$ cat src/rtl/vedic_dot_acc_pkg.sv
// Shared types and defaults for the vedic dot-product accumulator.
// Holds the FSM encoding and the 2x2 vedic building block.
package vedic_dot_acc_pkg;

    typedef enum logic [1:0] {
        ST_ACC   = 2'd0,
        ST_FLUSH = 2'd1,
        ST_DONE  = 2'd2
    } state_t;

    localparam int ACC_W_DEF   = 24;
    localparam int MAX_LEN_DEF = 256;
    localparam int CNT_W_DEF   = 9;

    // Urdhva-tiryagbhyam 2x2 cell: vertical and crosswise partials.
    function automatic logic [3:0] vedic2(
        input logic [1:0] a,
        input logic [1:0] b
    );
        logic c;
        logic [3:0] r;
        r[0] = a[0] & b[0];
        r[1] = (a[1] & b[0]) ^ (a[0] & b[1]);
        c    = (a[1] & b[0]) & (a[0] & b[1]);
        r[2] = (a[1] & b[1]) ^ c;
        r[3] = (a[1] & b[1]) & c;
        return r;
    endfunction

endpackage

$ cat src/rtl/vedic_dot_acc_mul.sv
// Combinational 8x8 unsigned vedic multiplier.
// Built from four 4x4 blocks, each built from four 2x2 cells.
module vedic_8x8
    import vedic_dot_acc_pkg::*;
(
    input  logic [7:0]  mul_1,
    input  logic [7:0]  mul_2,
    output logic [15:0] product
);

    function automatic logic [7:0] vedic4(
        input logic [3:0] a,
        input logic [3:0] b
    );
        logic [3:0] q0;
        logic [3:0] q1;
        logic [3:0] q2;
        logic [3:0] q3;
        q0 = vedic2(a[1:0], b[1:0]);
        q1 = vedic2(a[3:2], b[1:0]);
        q2 = vedic2(a[1:0], b[3:2]);
        q3 = vedic2(a[3:2], b[3:2]);
        return {4'b0, q0}
             + {2'b0, q1, 2'b0}
             + {2'b0, q2, 2'b0}
             + {q3, 4'b0};
    endfunction

    logic [7:0] r0;
    logic [7:0] r1;
    logic [7:0] r2;
    logic [7:0] r3;

    always_comb begin
        r0 = vedic4(mul_1[3:0], mul_2[3:0]);
        r1 = vedic4(mul_1[7:4], mul_2[3:0]);
        r2 = vedic4(mul_1[3:0], mul_2[7:4]);
        r3 = vedic4(mul_1[7:4], mul_2[7:4]);
        product = {8'b0, r0}
                + {4'b0, r1, 4'b0}
                + {4'b0, r2, 4'b0}
                + {r3, 8'b0};
    end

endmodule

$ cat src/rtl/vedic_dot_acc.sv
// Streaming multiply-accumulate stage: registered operand pair,
// vedic product, accumulator, and a held result port per vector.
module vedic_dot_acc
    import vedic_dot_acc_pkg::*;
#(
    parameter int ACC_W   = ACC_W_DEF,
    parameter int MAX_LEN = MAX_LEN_DEF,
    parameter int CNT_W   = CNT_W_DEF
) (
    input  logic             clk,
    input  logic             rst_n,
    input  logic             in_valid,
    output logic             in_ready,
    input  logic [7:0]       in_a,
    input  logic [7:0]       in_b,
    input  logic             in_last,
    output logic             out_valid,
    input  logic             out_ready,
    output logic [ACC_W-1:0] out_sum,
    output logic [CNT_W-1:0] out_count,
    output logic             out_ovf
);

    state_t state;
    state_t state_nx;

    logic [7:0]       a_q;
    logic [7:0]       b_q;
    logic             last_q;
    logic             v1;
    logic [ACC_W-1:0] acc;
    logic             ovf;
    logic [CNT_W-1:0] count;
    logic [CNT_W-1:0] count_next;
    logic [15:0]      p;
    logic [ACC_W:0]   sum;
    logic             accept;
    logic             eff_last;

    vedic_8x8 u_mul (
        .mul_1   (a_q),
        .mul_2   (b_q),
        .product (p)
    );

    assign in_ready   = (state == ST_ACC);
    assign out_valid  = (state == ST_DONE);
    assign accept     = in_valid & in_ready;
    assign count_next = count + 1'b1;
    // The element that fills the vector closes it regardless of in_last.
    assign eff_last   = in_last | (count_next == CNT_W'(MAX_LEN));
    assign sum        = {1'b0, acc} + {{(ACC_W - 15){1'b0}}, p};

    always_comb begin
        state_nx = state;
        unique case (state)
            ST_ACC:   if (accept && eff_last) state_nx = ST_FLUSH;
            ST_FLUSH: state_nx = ST_DONE;
            ST_DONE:  if (out_ready) state_nx = ST_ACC;
            default:  state_nx = ST_ACC;
        endcase
    end

    always_ff @(posedge clk or negedge rst_n) begin
        if (!rst_n) begin
            state <= ST_ACC;
        end else begin
            state <= state_nx;
        end
    end

    always_ff @(posedge clk or negedge rst_n) begin
        if (!rst_n) begin
            a_q    <= '0;
            b_q    <= '0;
            last_q <= 1'b0;
            v1     <= 1'b0;
        end else begin
            v1 <= accept;
            if (accept) begin
                a_q    <= in_a;
                b_q    <= in_b;
                last_q <= eff_last;
            end
        end
    end

    always_ff @(posedge clk or negedge rst_n) begin
        if (!rst_n) begin
            acc       <= '0;
            ovf       <= 1'b0;
            count     <= '0;
            out_sum   <= '0;
            out_count <= '0;
            out_ovf   <= 1'b0;
        end else begin
            if (v1 && !last_q) begin
                acc <= sum[ACC_W-1:0];
                ovf <= ovf | sum[ACC_W];
            end else if (v1 && last_q) begin
                out_sum   <= sum[ACC_W-1:0];
                out_ovf   <= ovf | sum[ACC_W];
                out_count <= count;
                acc       <= '0;
                ovf       <= 1'b0;
            end
            // The final pair is counted at accept, so FLUSH sees the full count.
            if (v1 && last_q) begin
                count <= '0;
            end else if (accept) begin
                count <= count_next;
            end
        end
    end

endmodule

$ cat config.mk
export PLATFORM = ihp-sg13g2
export DESIGN_NAME = vedic_dot_acc
export DESIGN_NICKNAME = d
export VERILOG_FILES = /design/src/rtl/vedic_dot_acc_pkg.sv /design/src/rtl/vedic_dot_acc_mul.sv /design/src/rtl/vedic_dot_acc.sv
export SDC_FILE = /design/constraint.sdc
export NUM_CORES = 1
export LEC_CHECK = 0
export ABC_AREA = 0
export BUFFER_PORTS_ARGS = -buffer_cell sg13g2_buf_2
export CORE_AREA = 22 22 188 191
export CTS_CLUSTER_DIAMETER = 150
export CTS_CLUSTER_SIZE = 4
export DETAILED_ROUTE_END_ITERATION = 10
export DIE_AREA = 0 0 210 213
export PLACE_DENSITY = 0.76
export SYNTH_ARGS = -nofsm -noshare
export SYNTH_HDL_FRONTEND = slang
export SYNTH_SLANG_ARGS = --single-unit
$ cat constraint.sdc
create_clock -name clk -period 4.2 [get_ports clk]
set_clock_uncertainty 0.1 [all_clocks]
set_input_delay 0.84 -clock clk [delete_from_list [all_inputs] [get_ports clk]]
set_output_delay 0.84 -clock clk [all_outputs]
set_load 0.05 [all_outputs]
==> flow_metrics.env, run 1 <==
export IMPL_diodes=0
export IMPL_synth_top_area_share_pct=29.1
export IMPL_failed_checks="fanout limit, setup timing"
export IMPL_syn_area_sq_um=14800
export IMPL_cpMaxStageDelayCell="dfrbpq_1"
export IMPL_synth_area_leader_cell="dfrbpq_1"
export IMPL_synth_cell_type_count=38
export IMPL_dpl_hpwl_mm=24.4
export IMPL_vias=9352
export IMPL_synth_seq_area_share_pct=29.1
export IMPL_ys_warnings_count=1
export IMPL_rsz0062_at_grt="true"
export IMPL_fmax_ghz=0.220
export IMPL_worstSetupStartpointType="flop"
export IMPL_drc_errors=0
export IMPL_slowest_delay_ns=0.21
export IMPL_grt_max_degree=17
export IMPL_drive_gt1_share_pct=11.8
export IMPL_num_tap_cells=0
export IMPL_setup_tns_ns=-1.68
export IMPL_hold_class="flop to flop"
export IMPL_start_util_pct=53.8
export IMPL_areaGrowthSynthToFinish_pct=19.4
export IMPL_synth_top_cells_by_area="dfrbpq_1 29%, o21ai_1 7.7%, nand2_1 7.6%, xnor2_1 6.9%, a21oi_1 5.3%"
export IMPL_ant_nets=0
export IMPL_grt_pass1_vias=8421
export IMPL_cts_sinks=88
export IMPL_synth_top_cells_by_count="156 x nand2_1, 125 x o21ai_1, 88 x dfrbpq_1"
export IMPL_wl_per_cell_microns=24.6
export IMPL_place_gp_congestion=0.514
export IMPL_die_w_microns=210
export IMPL_grt_use_total_pct=9.80
export IMPL_cts_htree_levels=4
export IMPL_hold_slack_ns=0.180
export IMPL_drv_fanout=1
export IMPL_syn_inst=1154
export IMPL_place_ws_ns=-0.121
export IMPL_cp_end_kind="flop"
export IMPL_post_place_cells=1257
export IMPL_drt_metal2_wl_mm=18.6
export IMPL_p_leak_nw=725
export IMPL_fill_cells=1413
export IMPL_slew_violations=0
export IMPL_critPathMostFrequentCell="buf_1"
export IMPL_rows=44
export IMPL_relSlewSlack_pct=81.8
export IMPL_clk_latency_ns=0.31
export IMPL_nets=1436
export IMPL_cts_buffer_depth=2
export IMPL_final_cells=1421
export IMPL_crit_path_max_fanout=5
export IMPL_grt_antenna_before_repair=0
export IMPL_ys_ff_latch=88
export IMPL_peakVddDrop_mv=10.2
export IMPL_cp_arrival_ns=4.62
export IMPL_p_total_mw=6.14
export IMPL_viasPerCell=6.58
export IMPL_maxCapViolCount=0
export IMPL_die_h_microns=213
export IMPL_tritoncts="built"
export IMPL_worst_pin_slew_ns=0.456
export IMPL_avgSynthCellArea_sq_um=12.8
export IMPL_status="finished, violations left"
export IMPL_core_sq_um=27500
export IMPL_numCtsBuffers=17
export IMPL_drt_iter0_drc=775
export IMPL_io_buffers=56
export IMPL_routed_wl_metal4_mm=2.77
export IMPL_routed_wirelength_mm=35.0
export IMPL_setup_viol=18
export IMPL_drt_pass1_iterations=5
export IMPL_p_per_area_nw_per_um2=347
export IMPL_cp_required_ns=4.28
export IMPL_synth_ff_type="dfrbpq_1"
export IMPL_cts_root_buf="buf_8"
export IMPL_hold_viol=0
export IMPL_wl_metal3_mm=13.6
export IMPL_die_area_sq_um=44700
export IMPL_synth_most_common_cell="nand2_1"
export IMPL_io_pins=57
export IMPL_timing_worst_setup_path_type="flop to flop"
export IMPL_synth_fp_nets=1175
export IMPL_grt_pass1_wl_mm=53.3
export IMPL_min_period_ns=4.54
export IMPL_gr_total_overflow=0
export IMPL_finalWorstSetupSlack_ns=-0.342
export IMPL_min_period_over_period_pct=108
export IMPL_top_layer="Metal5"
export IMPL_clk_transition_reported_paths_ns=0.03
==> power breakdown <==
part	internal, mW	switching (mW)
clock network	0.576	0.286
registers	1.44	0.139
logic	1.55	2.15
total	3.56	2.58
==> state kept, by name, summed over array words and instances (netlist names) <==
register / count
a_q: 8
acc: 24
b_q: 8
count: 9
last_q: 1
out_count: 9
out_ovf: 1
out_sum: 24
ovf: 1
state: 2
v1: 1
==> logic make-up after synthesis <==
logic type / after synthesis / share of synthesized area [%]
simple gates: 469 / 27.7
compound gates: 321 / 22.5
buf+inv: 155 / 8.25
xor+xnor: 100 / 9.80
flops: 88 / 29.1
mux: 21 / 2.71
==> layout make-up <==
| class | instances | area (sq um) | share of cell area, % |
|---|---|---|---|
| repair buffers | 340 | 2820 | 16.0 |
| inverters | 57 | 312 | 1.76 |
| clock inverters | 8 | 43.5 | 0.246 |
| flip-flops and latches | 88 | 4320 | 24.4 |
| clock buffers | 17 | 749 | 4.24 |
| multi-input cells | 911 | 9430 | 53.3 |
==> through the flow <==
stage,instance area [sq um],util (%)
after floorplan,14800,-
after global placement,15500,56.4
after detailed placement,15500,56.4
after CTS,16900,61.3
after global routing,17700,64.2
final,17700,64.2
==> placed cells by master (no fill, tap or decap), types with 8 or more instances in the layout <==
master,instances
buf_8,10
or2_1,15
buf_4,8
nand3_1,47
a21oi_2,13
nand2b_1,27
and2_1,27
nor3_1,36
o21ai_1,125
nor4_2,8
nor2b_1,10
nand3b_1,8
a221oi_1,35
nand4_1,18
a21o_1,38
nand2_1,153
inv_1,64
xnor2_1,70
buf_1,240
a21oi_1,76
nor2_1,69
dfrbpq_1,82
buf_2,83
nor4_1,9
a22oi_1,31
buf_16,16
xor2_1,30
and3_1,9
mux2_1,20
==> layer usage <==
layer | up-vias | global-route usage, %
Metal2 | 4296 | 26.6
Metal5 | - | 0
Metal3 | 459 | 13.7
Metal4 | 2 | 0.663
Metal1 | 4595 | -
==> critical path: cells and delay by family, from the launching register on <==
family          cells  cell delay, ns
flops               1            0.21
xor+xnor            6            0.81
compound gates      3            0.37
simple gates        2            0.26
buf+inv            34            2.67
==> worst paths after layout <==
check / start / endpoint / slack (ns) / cells past startpoint
max in group asynchronous: rst_n / out_sum[23] / 2.45 / 5
hold / removal: out_sum[0] / out_sum[0] / 0.18 / 2
min in group asynchronous: rst_n / a_q[1] / 0.70 / 1
setup / recovery: b_q[0] / acc[5] / -0.34 / 45
hold reg to reg: out_sum[0] / out_sum[0] / 0.18 / 2
setup reg to reg: b_q[0] / acc[5] / -0.34 / 45
==> repair_timing <==
item / 4_1_cts / 5_1_grt
pin swaps: 17 / 68
resized for setup: 7 / 63
hold buffers: 0 / 0
setup buffers: 73 / 85
setup endpoints to repair: 15 / 28
Note: power is estimated with default switching activity, not from simulation.
==> run 2, diff against run 1 <==
--- a/config.mk
+++ b/config.mk
@@ -12,7 +12,7 @@
 export CTS_CLUSTER_SIZE = 4
 export DETAILED_ROUTE_END_ITERATION = 10
 export DIE_AREA = 0 0 210 213
-export PLACE_DENSITY = 0.76
+export PLACE_DENSITY = 0.73
 export SYNTH_ARGS = -nofsm -noshare
 export SYNTH_HDL_FRONTEND = slang
 export SYNTH_SLANG_ARGS = --single-unit
==> constraint.sdc (replaced) <==
create_clock -name clk -period 4.7 [get_ports clk]
set_clock_uncertainty 0.1 [all_clocks]
set_input_delay 0.94 -clock clk [delete_from_list [all_inputs] [get_ports clk]]
set_output_delay 0.94 -clock clk [all_outputs]
set_load 0.05 [all_outputs]
==> run 2 against run 1 <==
Effect of this change: global-route usage shrank 0.85 points; sequential power shrank 12%; critical endpoint is now out_sum[21]; total power fell by 22%; non-clock buffer count is 146 lower; worst setup slack improved by 0.64 ns; the run ends with fanout limit unresolved; largest cell class unchanged; combinational power fell by 29%.
==> flow_metrics.env, run 2 (synthesis gave the netlist of run 1 again) <==
export IMPL_place_gp_congestion=0.501
export IMPL_viasPerCell=6.54
export IMPL_grt_pass1_vias=7774
export IMPL_worst_r2r_setup_slack_ns=0.30
export IMPL_areaGrowthSynthToFinish_pct=10.0
export IMPL_p_leak_nw=776
export IMPL_ant_nets=0
export IMPL_vias=8333
export IMPL_die_area_sq_um=44700
export IMPL_start_util_pct=53.8
export IMPL_crit_start="a_q[1]"
export IMPL_cp_arrival_ns=4.49
export IMPL_cts_htree_levels=4
export IMPL_cts_buffer_depth=2
export IMPL_p_per_area_nw_per_um2=295
export IMPL_fmax_ghz=0.227
export IMPL_nets=1290
export IMPL_status="finished, violations left"
export IMPL_final_core_util_pct=59.2
export IMPL_io_buffers=56
export IMPL_cp_required_ns=4.78
export IMPL_drt_pass1_iterations=5
export IMPL_power_frac_seq_pct=29.0
export IMPL_crit_path_max_fanout=6
export IMPL_largestRegisters="acc x24, out_sum x24"
export IMPL_postCtsHoldBufs=0
export IMPL_gr_total_overflow=0
export IMPL_drive_gt1_share_pct=9.41
export IMPL_fin_area_sq_um=16300
export IMPL_clk_latency_ns=0.31
export IMPL_drv_fanout=1
export IMPL_cp_end_kind="flop"
export IMPL_slew_violations=0
export IMPL_p_clk_share_pct=15.9
export IMPL_drc_errors=0
export IMPL_hold_start="out_count[6]"
export IMPL_switching_power_mw=1.98
export IMPL_clk_transition_reported_paths_ns=0.03
export IMPL_io_pins=57
export IMPL_peakVddDrop_mv=33.4
export IMPL_relSlewSlack_pct=82.6
export IMPL_grt_max_degree=17
export IMPL_worstSetupStartpointType="flop"
export IMPL_rows=44
export IMPL_p_comb_share_pct=55.0
export IMPL_multi_input_area_sq_um=9300
export IMPL_r2r_start="a_q[1]"
export IMPL_failed_checks="fanout limit"
export IMPL_min_period_ns=4.40
export IMPL_switching_share_pct=41.2
export IMPL_maxCapViolCount=0
export IMPL_finalWorstSetupSlack_ns=0.297
export IMPL_worst_pin_slew_ns=0.436
export IMPL_cpMaxStageDelayCell="a221oi_1"
export IMPL_layout_common_cells="156 x nand2_1, 125 x o21ai_1, 113 x buf_1"
export IMPL_fill_cells=1584
export IMPL_diodes=0
export IMPL_num_tap_cells=0
export IMPL_post_dp_cell_area_sq_um=15200
export IMPL_routed_wirelength_mm=30.4
export IMPL_setup_viol=0
export IMPL_cts_root_buf="buf_8"
export IMPL_hold_class="flop to flop"
export IMPL_hold_viol=0
export IMPL_wl_per_cell_microns=23.9
export IMPL_grt_use_total_pct=8.95
export IMPL_drt_iter0_drc=627
export IMPL_cts_sinks=88
export IMPL_p_int_mw=2.82
export IMPL_grt_pass1_wl_mm=48.2
export IMPL_dpl_hpwl_mm=23.8
export IMPL_place_ws_ns=0.0560
export IMPL_die_w_microns=210
export IMPL_grt_antenna_before_repair=0
export IMPL_core_sq_um=27500
export IMPL_die_h_microns=213
export IMPL_slowest_delay_ns=0.23
export IMPL_layout_commonest_cell="nand2_1"
export IMPL_timing_worst_setup_path_type="flop to flop"
export IMPL_min_period_over_period_pct=93.7
export IMPL_regArea_sq_um=4310
export IMPL_numCtsBuffers=17
export IMPL_tritoncts="built"
==> run 2: cell types whose count changed in the layout (fill, tap and decap cells not counted), sizes merged <==
cell and delta:
buf -146
==> run 2: per-stage QoR <==
| stage | setup TNS [ns] | power (mW) | instances | hold slack, ns |
|---|---|---|---|---|
| after floorplan | 0 | 3.38 | 1154 | 0.159 |
| after global placement | 0 | 3.84 | 1220 | 0.172 |
| after detailed placement | 0 | 3.89 | 1220 | 0.177 |
| after CTS | 0 | 4.67 | 1245 | 0.186 |
| after global routing | -0.655 | 5.14 | 1275 | 0.205 |
| final | 0 | 4.80 | 1275 | 0.184 |
==> run 2: repair_timing <==
| item | CTS | global route |
|---|---|---|
| resized for setup | 0 | 18 |
| setup endpoints to repair | 0 | 22 |
| setup buffers | 0 | 31 |
==> run 2: final cells by class <==
class	instances	share of cell area [%]
clock buffers	17	4.60
repair buffers	194	9.70
flip-flops and latches	88	26.5
clock inverters	8	0.267
multi-input cells	911	57.1
inverters	57	1.90
==> run 2: layer usage <==
layer / vias up / part of all wire (%) / wire length (microns) / GRT usage [%]
Metal1: 4304 / - / - / -
Metal5: - / 0.12 / 36 / 0
Metal3: 244 / 43 / 13000 / 13.5
Metal4: 5 / 3.5 / 1050 / 0
Metal2: 3780 / 54 / 16400 / 23.5
==> run 2: worst max-delay path: cells and delay by family (launching register included) <==
family,cells,cell delay (ns)
compound gates,10,1.51
xor+xnor,4,0.62
buf+inv,7,0.77
flops,1,0.21
mux,2,0.38
simple gates,6,0.72
==> run 2: power groups by stage <==
stage	clock network (mW)	logic (mW)	registers [mW]
final	0.765	2.64	1.39
after global routing	0.809	2.91	1.42
after floorplan	0	1.90	1.48
after global placement	0	2.44	1.40
after CTS	0.772	2.51	1.39
after detailed placement	0	2.49	1.40
==> run 2: final timing paths <==
check,end,depth (start not counted)
max reg2reg,out_sum[21],29
min,out_count[6],2
min reg2reg,out_count[6],2
max,out_sum[21],29
max in group asynchronous,out_sum[7],5
min in group asynchronous,a_q[1],1
==> run 3, diff against run 2 <==
--- a/config.mk
+++ b/config.mk
@@ -7,12 +7,12 @@
 export LEC_CHECK = 0
 export ABC_AREA = 0
 export BUFFER_PORTS_ARGS = -buffer_cell sg13g2_buf_2
-export CORE_AREA = 22 22 188 191
+export CORE_AREA = 22 22 229 232
 export CTS_CLUSTER_DIAMETER = 150
 export CTS_CLUSTER_SIZE = 4
 export DETAILED_ROUTE_END_ITERATION = 10
-export DIE_AREA = 0 0 210 213
-export PLACE_DENSITY = 0.73
+export DIE_AREA = 0 0 251 254
+export PLACE_DENSITY = 0.6
 export SYNTH_ARGS = -nofsm -noshare
 export SYNTH_HDL_FRONTEND = slang
 export SYNTH_SLANG_ARGS = --single-unit
==> run 3 against run 2 <==
Effect of this change: global-route usage down 2.5 points; the flow still finishes with violations (fanout limit); clock power about the same; fmax decreased by 0.94%; via count is 0.65% lower; wire length is 2.9% higher.
==> flow_metrics.env, run 3 (synthesis gave the netlist of run 1 again) <==
export IMPL_power_frac_seq_pct=29.2
export IMPL_tritoncts="built"
export IMPL_routed_wirelength_mm=31.3
export IMPL_crit_path_max_fanout=8
export IMPL_r2r_start="a_q[3]"
export IMPL_io_buffers=56
export IMPL_drive_gt1_share_pct=8.08
export IMPL_drt_metal2_wl_mm=16.9
export IMPL_nets=1289
export IMPL_grt_use_total_pct=6.44
export IMPL_hold_class="flop to flop"
export IMPL_min_period_ns=4.45
export IMPL_fill_cells=2841
export IMPL_place_gp_congestion=0.463
export IMPL_cp_end_kind="flop"
export IMPL_switching_share_pct=41.4
export IMPL_post_dp_cell_area_sq_um=15200
export IMPL_finalWorstSetupSlack_ns=0.255
export IMPL_worst_r2r_setup_slack_ns=0.25
export IMPL_status="finished, violations left"
export IMPL_r2r_end="out_sum[21]"
export IMPL_maxCapViolCount=0
export IMPL_slowest_delay_ns=0.26
export IMPL_place_ws_ns=0.115
export IMPL_relSlewSlack_pct=83.8
export IMPL_drt_iter0_drc=518
export IMPL_p_int_mw=2.79
export IMPL_grt_max_degree=17
export IMPL_ant_nets=0
export IMPL_drc_errors=0
export IMPL_grt_pass1_vias=7852
export IMPL_die_h_microns=254
export IMPL_core_sq_um=43000
export IMPL_cpLargestDelayFamily="simple AND/OR/NAND/NOR gates"
export IMPL_p_clk_share_pct=16.0
export IMPL_rows=55
export IMPL_largestRegisters="acc x24, out_sum x24"
export IMPL_critPathMostFrequentCell="buf_1"
export IMPL_wl_metal3_mm=13.2
export IMPL_drv_fanout=1
export IMPL_p_leak_nw=1730
export IMPL_p_per_area_nw_per_um2=293
export IMPL_die_w_microns=251
export IMPL_worst_pin_slew_ns=0.407
export IMPL_postCtsHoldBufs=0
export IMPL_vias=8279
export IMPL_diodes=0
export IMPL_switching_power_mw=1.98
export IMPL_viasPerCell=6.50
export IMPL_clk_latency_ns=0.31
export IMPL_grt_pass1_wl_mm=49.5
export IMPL_clk_transition_reported_paths_ns=0.03
export IMPL_layout_common_cells="156 x nand2_1, 125 x o21ai_1, 125 x buf_1"
export IMPL_fin_area_sq_um=16300
export IMPL_worstSetupStartpointType="flop"
export IMPL_routed_wl_metal4_mm=1.19
export IMPL_cts_buffer_depth=2
export IMPL_hold_viol=0
export IMPL_cts_sinks=88
export IMPL_grt_antenna_before_repair=0
export IMPL_die_area_sq_um=63800
export IMPL_numCtsBuffers=17
export IMPL_wl_per_cell_microns=24.6
export IMPL_reg2reg_depth=28
export IMPL_cts_htree_levels=4
export IMPL_peakVddDrop_mv=5.68
export IMPL_areaGrowthSynthToFinish_pct=9.81
export IMPL_p_comb_share_pct=54.7
export IMPL_final_core_util_pct=37.8
export IMPL_cpMaxStageDelayCell="dfrbpq_1"
export IMPL_drt_pass1_iterations=5
export IMPL_endpoint="out_sum[21]"
export IMPL_num_tap_cells=0
export IMPL_slew_violations=0
export IMPL_io_pins=57
export IMPL_timing_worst_setup_path_type="flop to flop"
export IMPL_cts_root_buf="buf_8"
export IMPL_gr_total_overflow=0
export IMPL_cp_arrival_ns=4.53
export IMPL_crit_start="a_q[3]"
export IMPL_layout_commonest_cell="nand2_1"
export IMPL_start_util_pct=34.4
export IMPL_min_period_over_period_pct=94.6
export IMPL_setup_viol=0
export IMPL_cp_required_ns=4.79
export IMPL_crit_cells=28
export IMPL_hold_slack_ns=0.180
export IMPL_p_total_mw=4.77
export IMPL_critPathBufInv=7
export IMPL_dpl_hpwl_mm=24.6
export IMPL_fmax_ghz=0.225
export IMPL_failed_checks="fanout limit"
-- run 3: changes by cell type in the layout (fill, tap and decap cells not counted), sizes merged --
cell and delta:
buf -1
-- run 3: stage by stage --
| step | instances | setup TNS, ns |
|---|---|---|
| floorplan | 1154 | 0 |
| global placement | 1220 | 0 |
| detailed placement | 1220 | 0 |
| CTS | 1245 | 0 |
| global route | 1274 | -0.235 |
| finish | 1274 | 0 |
-- run 3: power by group through the flow --
stage | Clock [mW] | Combinational, mW | Sequential [mW]
finish | 0.766 | 2.61 | 1.40
detailed placement | 0 | 2.53 | 1.41
floorplan | 0 | 1.90 | 1.48
CTS | 0.785 | 2.54 | 1.40
global placement | 0 | 2.50 | 1.40
global route | 0.816 | 2.91 | 1.42
-- run 3: final cells by class --
class | count | area, sq um | share of cell area (%)
flip-flops and latches | 88 | 4310 | 26.5
inverters | 57 | 310 | 1.91
repair buffers | 193 | 1560 | 9.58
clock inverters | 8 | 43.5 | 0.268
clock buffers | 17 | 749 | 4.61
multi-input cells | 911 | 9290 | 57.1
-- run 3: worst min path at each step --
stage / startpoint / end / slack [ns] / cells after the start
after floorplan: state[1] / state[1] / 0.16 / 1
after detailed placement: out_sum[4] / out_sum[4] / 0.18 / 2
after CTS: out_sum[4] / out_sum[4] / 0.18 / 2
final: out_sum[4] / out_sum[4] / 0.18 / 2
after global placement: out_sum[23] / out_sum[23] / 0.17 / 2
after global routing: out_count[6] / out_count[6] / 0.20 / 2
-- run 3: tightest hold or removal path, stage by stage (launching register included) --
cell and delay [ns]:
dfrbpq_1 0.17, nand2_1 0.03, o21ai_1 0.04
-- run 3: repair_timing --
action,CTS,global route
setup buffers,0,29
resized for setup,0,5
endpoints found under the setup margin,0,19
-- run 3: layer usage --
| metal | global-route usage (%) | part of all wire (%) |
|---|---|---|
| Metal2 | 16.6 | 54 |
| Metal5 | 0 | 0 |
| Metal3 | 9.77 | 42 |
| Metal4 | 0.0477 | 3.8 |
